`config.mk`:
```
export PLATFORM = asap7
export DESIGN_NAME = inst_queue_param_flat
export DESIGN_NICKNAME = d
export VERILOG_FILES = /design/src/rtl/inst_queue_param_if.sv /design/src/rtl/inst_queue_param.sv /design/src/flat_wrapper.sv
export SDC_FILE = /design/constraint.sdc
export NUM_CORES = 2
export LEC_CHECK = 0
export ABC_AREA = 1
export BUFFER_PORTS_ARGS = -buffer_cell BUFx2_ASAP7_75t_R
export CORE_MARGIN = 1
export CORE_UTILIZATION = 47
export CORNER = BC
export DETAILED_ROUTE_END_ITERATION = 7
export PLACE_DENSITY = 0.65
export SYNTH_ARGS = -nofsm -noshare
export SYNTH_HDL_FRONTEND = slang
export SYNTH_SLANG_ARGS = --single-unit
```
`constraint.sdc`:
```
# times in ps, capacitances in fF
create_clock -name clk -period 575 [get_ports clk]
set_input_delay 28.75 -clock clk [delete_from_list [all_inputs] [get_ports clk]]
set_output_delay 28.75 -clock clk [all_outputs]
set_load 5 [all_outputs]
```
`src/rtl/inst_queue_param_if.sv`:
```
// Fetch-side push, decode-side dispatch and back-pressure signals of the instruction queue.
// The slave modport is the queue's view; master is the surrounding pipeline's view.
interface inst_queue_param_if #(
  parameter int INST_WIDTH = 32,
  parameter int ADDR_WIDTH = 32,
  parameter int CW         = 5
);
  logic                  rdy;
  logic                  flush;
  logic                  rob_full;
  logic                  rs_full;
  logic                  lsb_full;
  logic                  if_valid;
  logic [INST_WIDTH-1:0] if_inst;
  logic [ADDR_WIDTH-1:0] if_pc;
  logic                  if_pred_jump;
  logic [ADDR_WIDTH-1:0] if_pred_pc;
  logic                  iq_full;
  logic                  iq_almost_full;
  logic [CW-1:0]         iq_count;
  logic                  id_valid;
  logic [INST_WIDTH-1:0] id_inst;
  logic [ADDR_WIDTH-1:0] id_pc;
  logic                  id_pred_jump;
  logic [ADDR_WIDTH-1:0] id_pred_pc;

  // Push: the queue takes if_* on any edge where if_valid=1, rdy=1, flush=0 and iq_full=0;
  // there is no ready signal, the fetcher must watch iq_full. Dispatch: id_valid is a
  // one-cycle pulse per instruction with no ready back; downstream fullness gates it instead.
  modport slave (
    input  rdy, flush, rob_full, rs_full, lsb_full,
    input  if_valid, if_inst, if_pc, if_pred_jump, if_pred_pc,
    output iq_full, iq_almost_full, iq_count,
    output id_valid, id_inst, id_pc, id_pred_jump, id_pred_pc
  );

  modport master (
    output rdy, flush, rob_full, rs_full, lsb_full,
    output if_valid, if_inst, if_pc, if_pred_jump, if_pred_pc,
    input  iq_full, iq_almost_full, iq_count,
    input  id_valid, id_inst, id_pc, id_pred_jump, id_pred_pc
  );
endinterface

```
`src/rtl/inst_queue_param.sv`:
```
// Parametrised in-order instruction queue between fetcher and decoder, with flush,
// almost-full warning and dispatch gated by ROB/RS/LSB fullness of the head's class.
module inst_queue_param #(
  parameter int DEPTH      = 16,
  parameter int INST_WIDTH = 32,
  parameter int ADDR_WIDTH = 32,
  parameter int AF_MARGIN  = 2
) (
  input  logic                clk,
  input  logic                rst,
  inst_queue_param_if.slave   bus
);
  localparam int PW = $clog2(DEPTH);
  localparam int CW = PW + 1;
  localparam logic [6:0] OP_LOAD  = 7'b0000011;
  localparam logic [6:0] OP_STORE = 7'b0100011;

  typedef struct packed {
    logic [INST_WIDTH-1:0] inst;
    logic [ADDR_WIDTH-1:0] pc;
    logic                  pred_jump;
    logic [ADDR_WIDTH-1:0] pred_pc;
  } entry_t;

  entry_t        mem_q [DEPTH];
  logic [PW-1:0] head_q, head_d, tail_q, tail_d;
  logic [CW-1:0] count_q, count_d;
  logic          id_valid_q, id_valid_d;
  entry_t        id_q, id_d;

  entry_t head_entry, wr_entry;
  logic   full, empty, is_lsb, launch, push, push_en;

  always_comb begin
    head_entry = mem_q[head_q];
    wr_entry   = '{inst: bus.if_inst, pc: bus.if_pc,
                   pred_jump: bus.if_pred_jump, pred_pc: bus.if_pred_pc};
    full       = (count_q == CW'(DEPTH));
    empty      = (count_q == '0);
    is_lsb     = (head_entry.inst[6:0] == OP_LOAD) || (head_entry.inst[6:0] == OP_STORE);
    launch     = !empty && !bus.rob_full && (is_lsb ? !bus.lsb_full : !bus.rs_full);
    // Full check uses the occupancy before this edge: a pop never frees a slot for a same-edge push.
    push       = bus.if_valid && !full;
    push_en    = push && bus.rdy && !bus.flush;
  end

  always_comb begin
    head_d     = head_q;
    tail_d     = tail_q;
    count_d    = count_q;
    id_valid_d = id_valid_q;
    id_d       = id_q;
    if (bus.flush) begin
      head_d     = '0;
      tail_d     = '0;
      count_d    = '0;
      id_valid_d = 1'b0;
    end else if (bus.rdy) begin
      id_valid_d = launch;
      if (launch) begin
        id_d   = head_entry;
        head_d = head_q + 1'b1;
      end
      if (push) tail_d = tail_q + 1'b1;
      if (push && !launch)      count_d = count_q + 1'b1;
      else if (launch && !push) count_d = count_q - 1'b1;
    end
  end

  always_ff @(posedge clk or posedge rst) begin
    if (rst) begin
      head_q     <= '0;
      tail_q     <= '0;
      count_q    <= '0;
      id_valid_q <= 1'b0;
      id_q       <= '0;
    end else begin
      head_q     <= head_d;
      tail_q     <= tail_d;
      count_q    <= count_d;
      id_valid_q <= id_valid_d;
      id_q       <= id_d;
    end
  end

  // Storage needs no reset: only entries between head and tail are ever read out.
  always_ff @(posedge clk) begin
    if (push_en) mem_q[tail_q] <= wr_entry;
  end

  assign bus.iq_full        = full;
  assign bus.iq_almost_full = (count_q >= CW'(DEPTH - AF_MARGIN));
  assign bus.iq_count       = count_q;
  assign bus.id_valid       = id_valid_q;
  assign bus.id_inst        = id_q.inst;
  assign bus.id_pc          = id_q.pc;
  assign bus.id_pred_jump   = id_q.pred_jump;
  assign bus.id_pred_pc     = id_q.pred_pc;
endmodule

```
`src/flat_wrapper.sv`:
```
// flat-port wrapper written by rule: the top's interface ports become plain ports
module inst_queue_param_flat 
#(
  parameter int DEPTH      = 16,
  parameter int INST_WIDTH = 32,
  parameter int ADDR_WIDTH = 32,
  parameter int AF_MARGIN  = 2
)
  (clk, rst, bus_rdy, bus_flush, bus_rob_full, bus_rs_full, bus_lsb_full, bus_if_valid, bus_if_inst, bus_if_pc, bus_if_pred_jump, bus_if_pred_pc, bus_iq_full, bus_iq_almost_full, bus_iq_count, bus_id_valid, bus_id_inst, bus_id_pc, bus_id_pred_jump, bus_id_pred_pc);
  inst_queue_param_if #(.INST_WIDTH(INST_WIDTH), .ADDR_WIDTH(ADDR_WIDTH), .CW((5))) bus_i ();
  input  logic clk;
  input  logic rst;
  input wire logic [$bits(bus_i.rdy)-1:0] bus_rdy;
  input wire logic [$bits(bus_i.flush)-1:0] bus_flush;
  input wire logic [$bits(bus_i.rob_full)-1:0] bus_rob_full;
  input wire logic [$bits(bus_i.rs_full)-1:0] bus_rs_full;
  input wire logic [$bits(bus_i.lsb_full)-1:0] bus_lsb_full;
  input wire logic [$bits(bus_i.if_valid)-1:0] bus_if_valid;
  input wire logic [$bits(bus_i.if_inst)-1:0] bus_if_inst;
  input wire logic [$bits(bus_i.if_pc)-1:0] bus_if_pc;
  input wire logic [$bits(bus_i.if_pred_jump)-1:0] bus_if_pred_jump;
  input wire logic [$bits(bus_i.if_pred_pc)-1:0] bus_if_pred_pc;
  output wire logic [$bits(bus_i.iq_full)-1:0] bus_iq_full;
  output wire logic [$bits(bus_i.iq_almost_full)-1:0] bus_iq_almost_full;
  output wire logic [$bits(bus_i.iq_count)-1:0] bus_iq_count;
  output wire logic [$bits(bus_i.id_valid)-1:0] bus_id_valid;
  output wire logic [$bits(bus_i.id_inst)-1:0] bus_id_inst;
  output wire logic [$bits(bus_i.id_pc)-1:0] bus_id_pc;
  output wire logic [$bits(bus_i.id_pred_jump)-1:0] bus_id_pred_jump;
  output wire logic [$bits(bus_i.id_pred_pc)-1:0] bus_id_pred_pc;
  assign bus_i.rdy = bus_rdy;
  assign bus_i.flush = bus_flush;
  assign bus_i.rob_full = bus_rob_full;
  assign bus_i.rs_full = bus_rs_full;
  assign bus_i.lsb_full = bus_lsb_full;
  assign bus_i.if_valid = bus_if_valid;
  assign bus_i.if_inst = bus_if_inst;
  assign bus_i.if_pc = bus_if_pc;
  assign bus_i.if_pred_jump = bus_if_pred_jump;
  assign bus_i.if_pred_pc = bus_if_pred_pc;
  assign bus_iq_full = bus_i.iq_full;
  assign bus_iq_almost_full = bus_i.iq_almost_full;
  assign bus_iq_count = bus_i.iq_count;
  assign bus_id_valid = bus_i.id_valid;
  assign bus_id_inst = bus_i.id_inst;
  assign bus_id_pc = bus_i.id_pc;
  assign bus_id_pred_jump = bus_i.id_pred_jump;
  assign bus_id_pred_pc = bus_i.id_pred_pc;
  inst_queue_param #(.DEPTH(DEPTH), .INST_WIDTH(INST_WIDTH), .ADDR_WIDTH(ADDR_WIDTH), .AF_MARGIN(AF_MARGIN)) u_core (.clk(clk), .rst(rst), .bus(bus_i));
endmodule
```
=== Word-level counts from Yosys, hierarchy flattened ===
Memories as Yosys holds them, arrays and structs flattened.
Cells that the tools add are included.

* Bits in registers: 111
* Bits in writable memories: 1,552
* Output and inout bits: 105
* Memories: 1

* $add $sub $neg: 4
* $lt $le $gt $ge: 1
* Equal/unequal tests: 3
* Muxes and demuxes: 15
* Bitwise operators: 1
* Reduce and logical (&&, ||, !) cells: 25

{| class="wikitable"
|+ Memory list
! memory !! depth !! bits a word !! rd ports !! clocked after memory_dff !! wr ports !! RTL line !! RTL
|-
| u_core.mem_q || 16 || 97 || 1 || 0 || 1 || inst_queue_param.sv:25 || <nowiki>entry_t mem_q [DEPTH];</nowiki>
|}

{| class="wikitable"
|+ Operator list
! kind !! number
|-
| 2-to-1 mux 4 bit || 6
|-
| 2-to-1 mux 5 bit || 4
|-
| adder 4 x 1 -> 4 bit, second input constant || 2
|-
| logical NOT 1 bit || 8
|-
| == test 7 x 2 -> 1 bit, second input constant || 1
|-
| == test 7 x 6 -> 1 bit, second input constant || 1
|-
| logical AND 1 bit || 7
|-
| AND reduction 2 bit || 3
|-
| nonzero test 2 bit || 3
|-
| adder 5 x 1 -> 5 bit, second input constant || 1
|-
| == test 5 bit, second input constant || 1
|-
| greater-or-equal comparator 5 x 4 -> 1 bit, second input constant || 1
|-
| logical NOT 5 bit || 1
|-
| 2-to-1 mux 1 bit || 5
|-
| subtractor 5 x 1 -> 5 bit, second input constant || 1
|-
| AND reduction 3 bit || 1
|-
| nonzero test 3 bit || 1
|-
| logical OR 1 bit || 1
|-
| NOT 1 bit || 1
|}

=== Depth between registers and ports, before layout ===
An unclocked memory read counts as a cell.

* Depth after elaboration: 10
* Depth in mapped cells: 20
* Depth with buffers taken out: 19

=== Worst setup path after synthesis ===
OpenSTA, ideal clock, no wires.

* Path type: flip-flop to flip-flop
* Start point: register u_core.head_q[0]
* End point: register u_core.count_q[3], in the netlist u_core.bus.iq_count[3]
* Library setup time: 15.5 ps
* Arrival time: 317.5 ps
* Required time: 559.5 ps
* Path slack: 242.0 ps
* Stages on the path, launching flop included: 18
* Buffers on the path: 2
* Cells stage by stage: DFFASRHQNx1 BUFx4f INVx3 BUFx3 NOR2x2 NAND2x1 NAND2x1 OAI21x1 NOR2x1 NOR2x1 NAND3x1 OR3x1 AOI21x1 FAx1 FAx1 XNOR2x2 XOR2x2 OAI22x1

* Cells in the longest elaborated chain, start to end: 10

{| class="wikitable"
|+ RTL lines
! element !! RTL line !! RTL
|-
| from (decl) || inst_queue_param.sv:26 || <nowiki>logic [PW-1:0] head_q, head_d, tail_q, tail_d;</nowiki>
|-
| from (signal assigned) || inst_queue_param.sv:72 || <nowiki>head_q <= '0;</nowiki>
|-
| from (signal assigned) || inst_queue_param.sv:78 || <nowiki>head_q <= head_d;</nowiki>
|-
| memory read (16 x 97 bit) * || n/a ||
|-
| == test 7 x 2 -> 1 bit or == test 7 x 6 -> 1 bit (tied branches) || inst_queue_param.sv:40 || <nowiki>is_lsb = (head_entry.inst[6:0] == OP_LOAD) || (head_entry.inst[6:0] == OP_STORE);</nowiki>
|-
| logical OR 1 bit * || inst_queue_param.sv:40 ||
|-
| 2-to-1 mux 1 bit * || inst_queue_param.sv:41 || <nowiki>launch = !empty && !bus.rob_full && (is_lsb ? !bus.lsb_full : !bus.rs_full);</nowiki>
|-
| logical AND 1 bit * || inst_queue_param.sv:41 ||
|-
| logical NOT 1 bit || inst_queue_param.sv:65 || <nowiki>if (push && !launch) count_d = count_q + 1'b1;</nowiki>
|-
| logical AND 1 bit || inst_queue_param.sv:65 ||
|-
| 2-to-1 mux 5 bit || inst_queue_param.sv:65 ||
|-
| 2-to-1 mux 5 bit || inst_queue_param.sv:58 || <nowiki>end else if (bus.rdy) begin</nowiki>
|-
| 2-to-1 mux 5 bit || inst_queue_param.sv:53 || <nowiki>if (bus.flush) begin</nowiki>
|-
| to (signal assigned) || inst_queue_param.sv:80 || <nowiki>count_q <= count_d;</nowiki>
|-
| to (decl) || inst_queue_param.sv:27 || <nowiki>logic [CW-1:0] count_q, count_d;</nowiki>
|}

Every way passes the cells marked *; elsewhere a longest branch is shown, timed or not. The select of a mux whose other input is x is not followed.
A chain may end at the register's enable or synchronous reset.

=== Worst setup path in the final report ===
* Start point: register u_core.head_q[0]
* End point: register u_core.id_q, in the netlist u_core.bus.id_pred_pc[21]

* Cells in the longest elaborated chain, start to end: 6

{| class="wikitable"
|+ RTL lines
! element !! RTL line !! RTL
|-
| memory read (16 x 97 bit) * || n/a ||
|-
| == test 7 x 2 -> 1 bit or == test 7 x 6 -> 1 bit (tied branches) || inst_queue_param.sv:40 ||
|-
| logical OR 1 bit || inst_queue_param.sv:40 ||
|-
| 2-to-1 mux 1 bit || inst_queue_param.sv:41 ||
|-
| logical AND 1 bit || inst_queue_param.sv:41 ||
|-
| AND reduction 3 bit (no line) || n/a ||
|-
| to (signal assigned) || inst_queue_param.sv:82 || <nowiki>id_q <= id_d;</nowiki>
|-
| to (decl) || inst_queue_param.sv:29 || <nowiki>entry_t id_q, id_d;</nowiki>
|}

Every way passes the cells marked *; elsewhere a longest branch is shown, timed or not.

==> summary.md <==
| Metric | Value |
|---|---|
| Layout Area Growth over Synthesis | `7.44%` |
| Clk Latency, worst-skew pair | `84 ps` |
| Filler cell count | `11,200` |
| Ports | `210` |
| Final wirelength | `25,500 um` |
| Unrepaired setup endpoints after global routing | `no` |
| Initial Utilization | `47.2%` |
| Critical path endpoint category | `flop` |
| Post-synthesis cell area | `1080 sq um` |
| #FFs+latches synth | `1,663` |
| DR vias | `74,000` |
| Worst Path Arrival | `600 ps` |
| Seq/Total Area, Yosys | `45.9%` |
| Setup bufs post-CTS | `0` |
| DIE AREA | `2490 sq um` |
| GRT overflow | `0` |
| Fin crit period | `532 ps` |
| Kind of critical path | `reg2reg` |
| Clock slew at reported path FFs | `20 ps` |
| Number of setup violations in the final report | `0` |
| Commonest non-fill, non-tap cells in the layout | `OA21x2, NAND2x1, DFFHQNx1` |
| GRT Util Overall | `11.9%` |
| FFs w/ async S/R, synth | `6.67%` |
| CTS max path bufs | `3` |
| Iter 0 DRT Violations | `1,351` |
| LEAKAGE | `855 nW` |
| GP Congestion | `0.556` |
| Max frequency | `1880 MHz` |
| Tcrit/Tclk final | `92.5%` |
| Pin count of the biggest net entering global routing | `115` |
| Cell mode on critical path | `OAI21x1` |
| Worst relative slew slack | `10.7%` |
| Fin Setup TNS | `0 ps` |
| Proportion of layout cells with a drive suffix above 1 | `39.6%` |
| Post-DP HPWL | `14,700 um` |
| Die W | `49.9 um` |
| Slew Limit Fails | `0` |
| Layout Nets | `8,446` |
| CP Max Fanout | `114` |
| Yosys cell types | `37` |
| Detailed Routing Iterations Pass 1 | `4` |
| Pwr Density | `10,000 nW/um^2` |
| # clock sinks | `1,663` |
| Fin area | `1160 sq um` |
| Worst path cell trace | `INVx11 -> NOR2x1 -> OAI21x1 -> AOI21x1 -> OAI21x1 -> NAND2x1 -> NAND3x1 -> OAI21x1 -> NAND2x1 -> BUFx2 -> NOR2x1 -> BUFx2 -> NAND2x2 -> NOR2x2 -> INVx2 -> AOI21x1` |
| Data required, critical path | `643 ps` |
| Num CTS Buffers | `87` |
| Critical path launch point type | `flop` |
| Max Cap Viol | `0` |
| Routed wire per std cell | `2.88 um` |
| Area after DPL | `1080 sq um` |
| CP peak stage delay | `81 ps` |
| Core area | `2290 sq um` |
| Worst Tran Pin Value | `286 ps` |
| Port Buffers | `209` |
| First-pass GRT wire length | `38,100 um` |
| CP max stage cell | `INVx2` |
| CTS root buf | `BUFx16f` |
| Hold Fails Final Rpt | `0` |
| H-tree Lvls | `3` |
| Detail Route Antenna Nets | `0` |
| Mapped Avg Cell Area | `0.134 sq um` |
| Die Span Y | `49.9 um` |
| Site row count | `177` |
| CTS tree | `done` |
| Commonest non-fill, non-tap cell in the layout | `OA21x2` |
| DRC | `0` |
| Synth Instances | `8,035` |
| Yosys Warn Count | `1` |
| Post-synth top flop | `DFFHQNx1` |
| Antenna diodes | `0` |
| Avg Vias per Cell | `8.36` |
| Hold crit path type | `in2reg` |
| Peak VDD IR | `0.00431 V` |
| Via count of the first global-routing pass | `65,000` |
| Design Power | `0.0116 W` |
| Worst clock skew | `10.9 ps` |
| Status | `finished, final reports clean` |
-- cell families (layout without fill, tap and decap cells) --
group | count (synthesis) | count (layout) | share of synthesized area [%]
adders and majority gates | 2 | 2 | 0.0378
AOI/OAI and AO/OA | 3571 | 3571 | 32.9
xor gates and xnor gates | 5 | 5 | 0.0743
DFF | 1663 | 1663 | 45.9
other | 1 | 111 | 0.00406
buffers and inverters | 913 | 1176 | 5.81
and+or+nand+nor | 1880 | 1880 | 15.3
-- flip-flops by register name (all words and copies together) (netlist names) --
signal / count
u_core.bus.id_inst: 32
u_core.bus.id_pc: 32
u_core.bus.id_pred_jump: 1
u_core.bus.id_pred_pc: 32
u_core.bus.id_valid: 1
u_core.bus.iq_count: 5
u_core.head_q: 4
u_core.mem_q: 1552
u_core.tail_q: 4
-- cell type report --
class | instances | area [sq um] | share of cell area (%)
Multi-Input combinational cell | 5458 | 522 | 45.1
Clock buffer | 127 | 44.3 | 3.82
Sequential cell | 1663 | 495 | 42.7
Tap cell | 443 | 12.9 | 1.11
Tie cell | 111 | 4.86 | 0.419
Clock inverter | 31 | 3.81 | 0.328
Timing Repair Buffer | 846 | 68.1 | 5.88
Inverter | 172 | 8.00 | 0.691
-- routing by layer --
metal	wire length (um)	vias up	GRT usage, %
M1	-	27500	-
M2	10500	42200	30.4
M3	12400	3975	24.5
M4	2260	321	1.74
M5	347	0	1.37
M6	0	0	0
M7	0	-	0
-- critical path: cells and delay by family (launching register included) --
family | cells | cell delay [ps]
compound gates | 5 | 68
buf+inv | 4 | 150
flops | 1 | 70
simple gates | 7 | 130
-- cells in the mapped netlist (20+ instances only) --
| cell type | number | share of area, % |
|---|---|---|
| NOR2x1 | 249 | 2.0 |
| OAI21x1 | 157 | 1.7 |
| BUFx2 | 713 | 4.8 |
| INVx1 | 168 | 0.68 |
| DFFASRHQNx1 | 111 | 3.9 |
| DFFHQNx1 | 1552 | 42 |
| OA211x2 | 73 | 0.79 |
| NAND2x1 | 1582 | 13 |
| AOI21x1 | 73 | 0.79 |
| AND3x1 | 28 | 0.23 |
| AO21x1 | 1028 | 8.3 |
| AO221x1 | 20 | 0.27 |
| OA21x2 | 2203 | 21 |
-- repair_timing --
action / 4_1_cts / 5_1_grt
hold buffers: 448 / 0
endpoints found under the hold margin: 1613 / 0
gates resized for setup: 0 / 0
-- power by group --
| group | leakage [nW] | internal (W) | switching, W |
|---|---|---|---|
| clock | 47.6 | 0.00233 | 0.00162 |
| combinational | 598 | 0.00121 | 0.00115 |
| sequential | 210 | 0.00499 | 0.000314 |
| total | 855 | 0.00853 | 0.00308 |
-- per-stage QoR --
stage          std cells  util [%]  setup slack (ps)  hold slack [ps]
3_5_place_dp        8245      47.1              79.2             39.9
6_report            8851      50.7              43.0             15.1
2_1_floorplan       8145         -               242             34.3
5_1_grt             8851      50.7              36.7             7.77
4_1_cts             8851      50.7              52.1           0.0467
3_3_place_gp        8245      47.1              83.3             39.5
-- path summary, 6_finish.rpt --
kind                                                           start                               endpoint  slack [ps]  cells after the start
worst max-delay path                    u_core.head_q[0]$_DFFE_PP0P_  u_core.bus.id_pred_pc[21]$_DFFE_PP0P_          43                     16
worst min-delay path                                 bus_if_inst[27]          u_core.mem_q[6][92]$_DFFE_PP_          15                      5
worst max register to register          u_core.head_q[0]$_DFFE_PP0P_  u_core.bus.id_pred_pc[21]$_DFFE_PP0P_          43                     16
worst min register to register  u_core.bus.id_pred_pc[9]$_DFFE_PP0P_   u_core.bus.id_pred_pc[9]$_DFFE_PP0P_          40                      1
max in group asynchronous                                        rst  u_core.bus.id_pred_pc[21]$_DFFE_PP0P_         483                      6
min in group asynchronous                                        rst    u_core.bus.id_pred_jump$_DFFE_PP0P_          25                      6
Power figures use the tool's default switching activity.
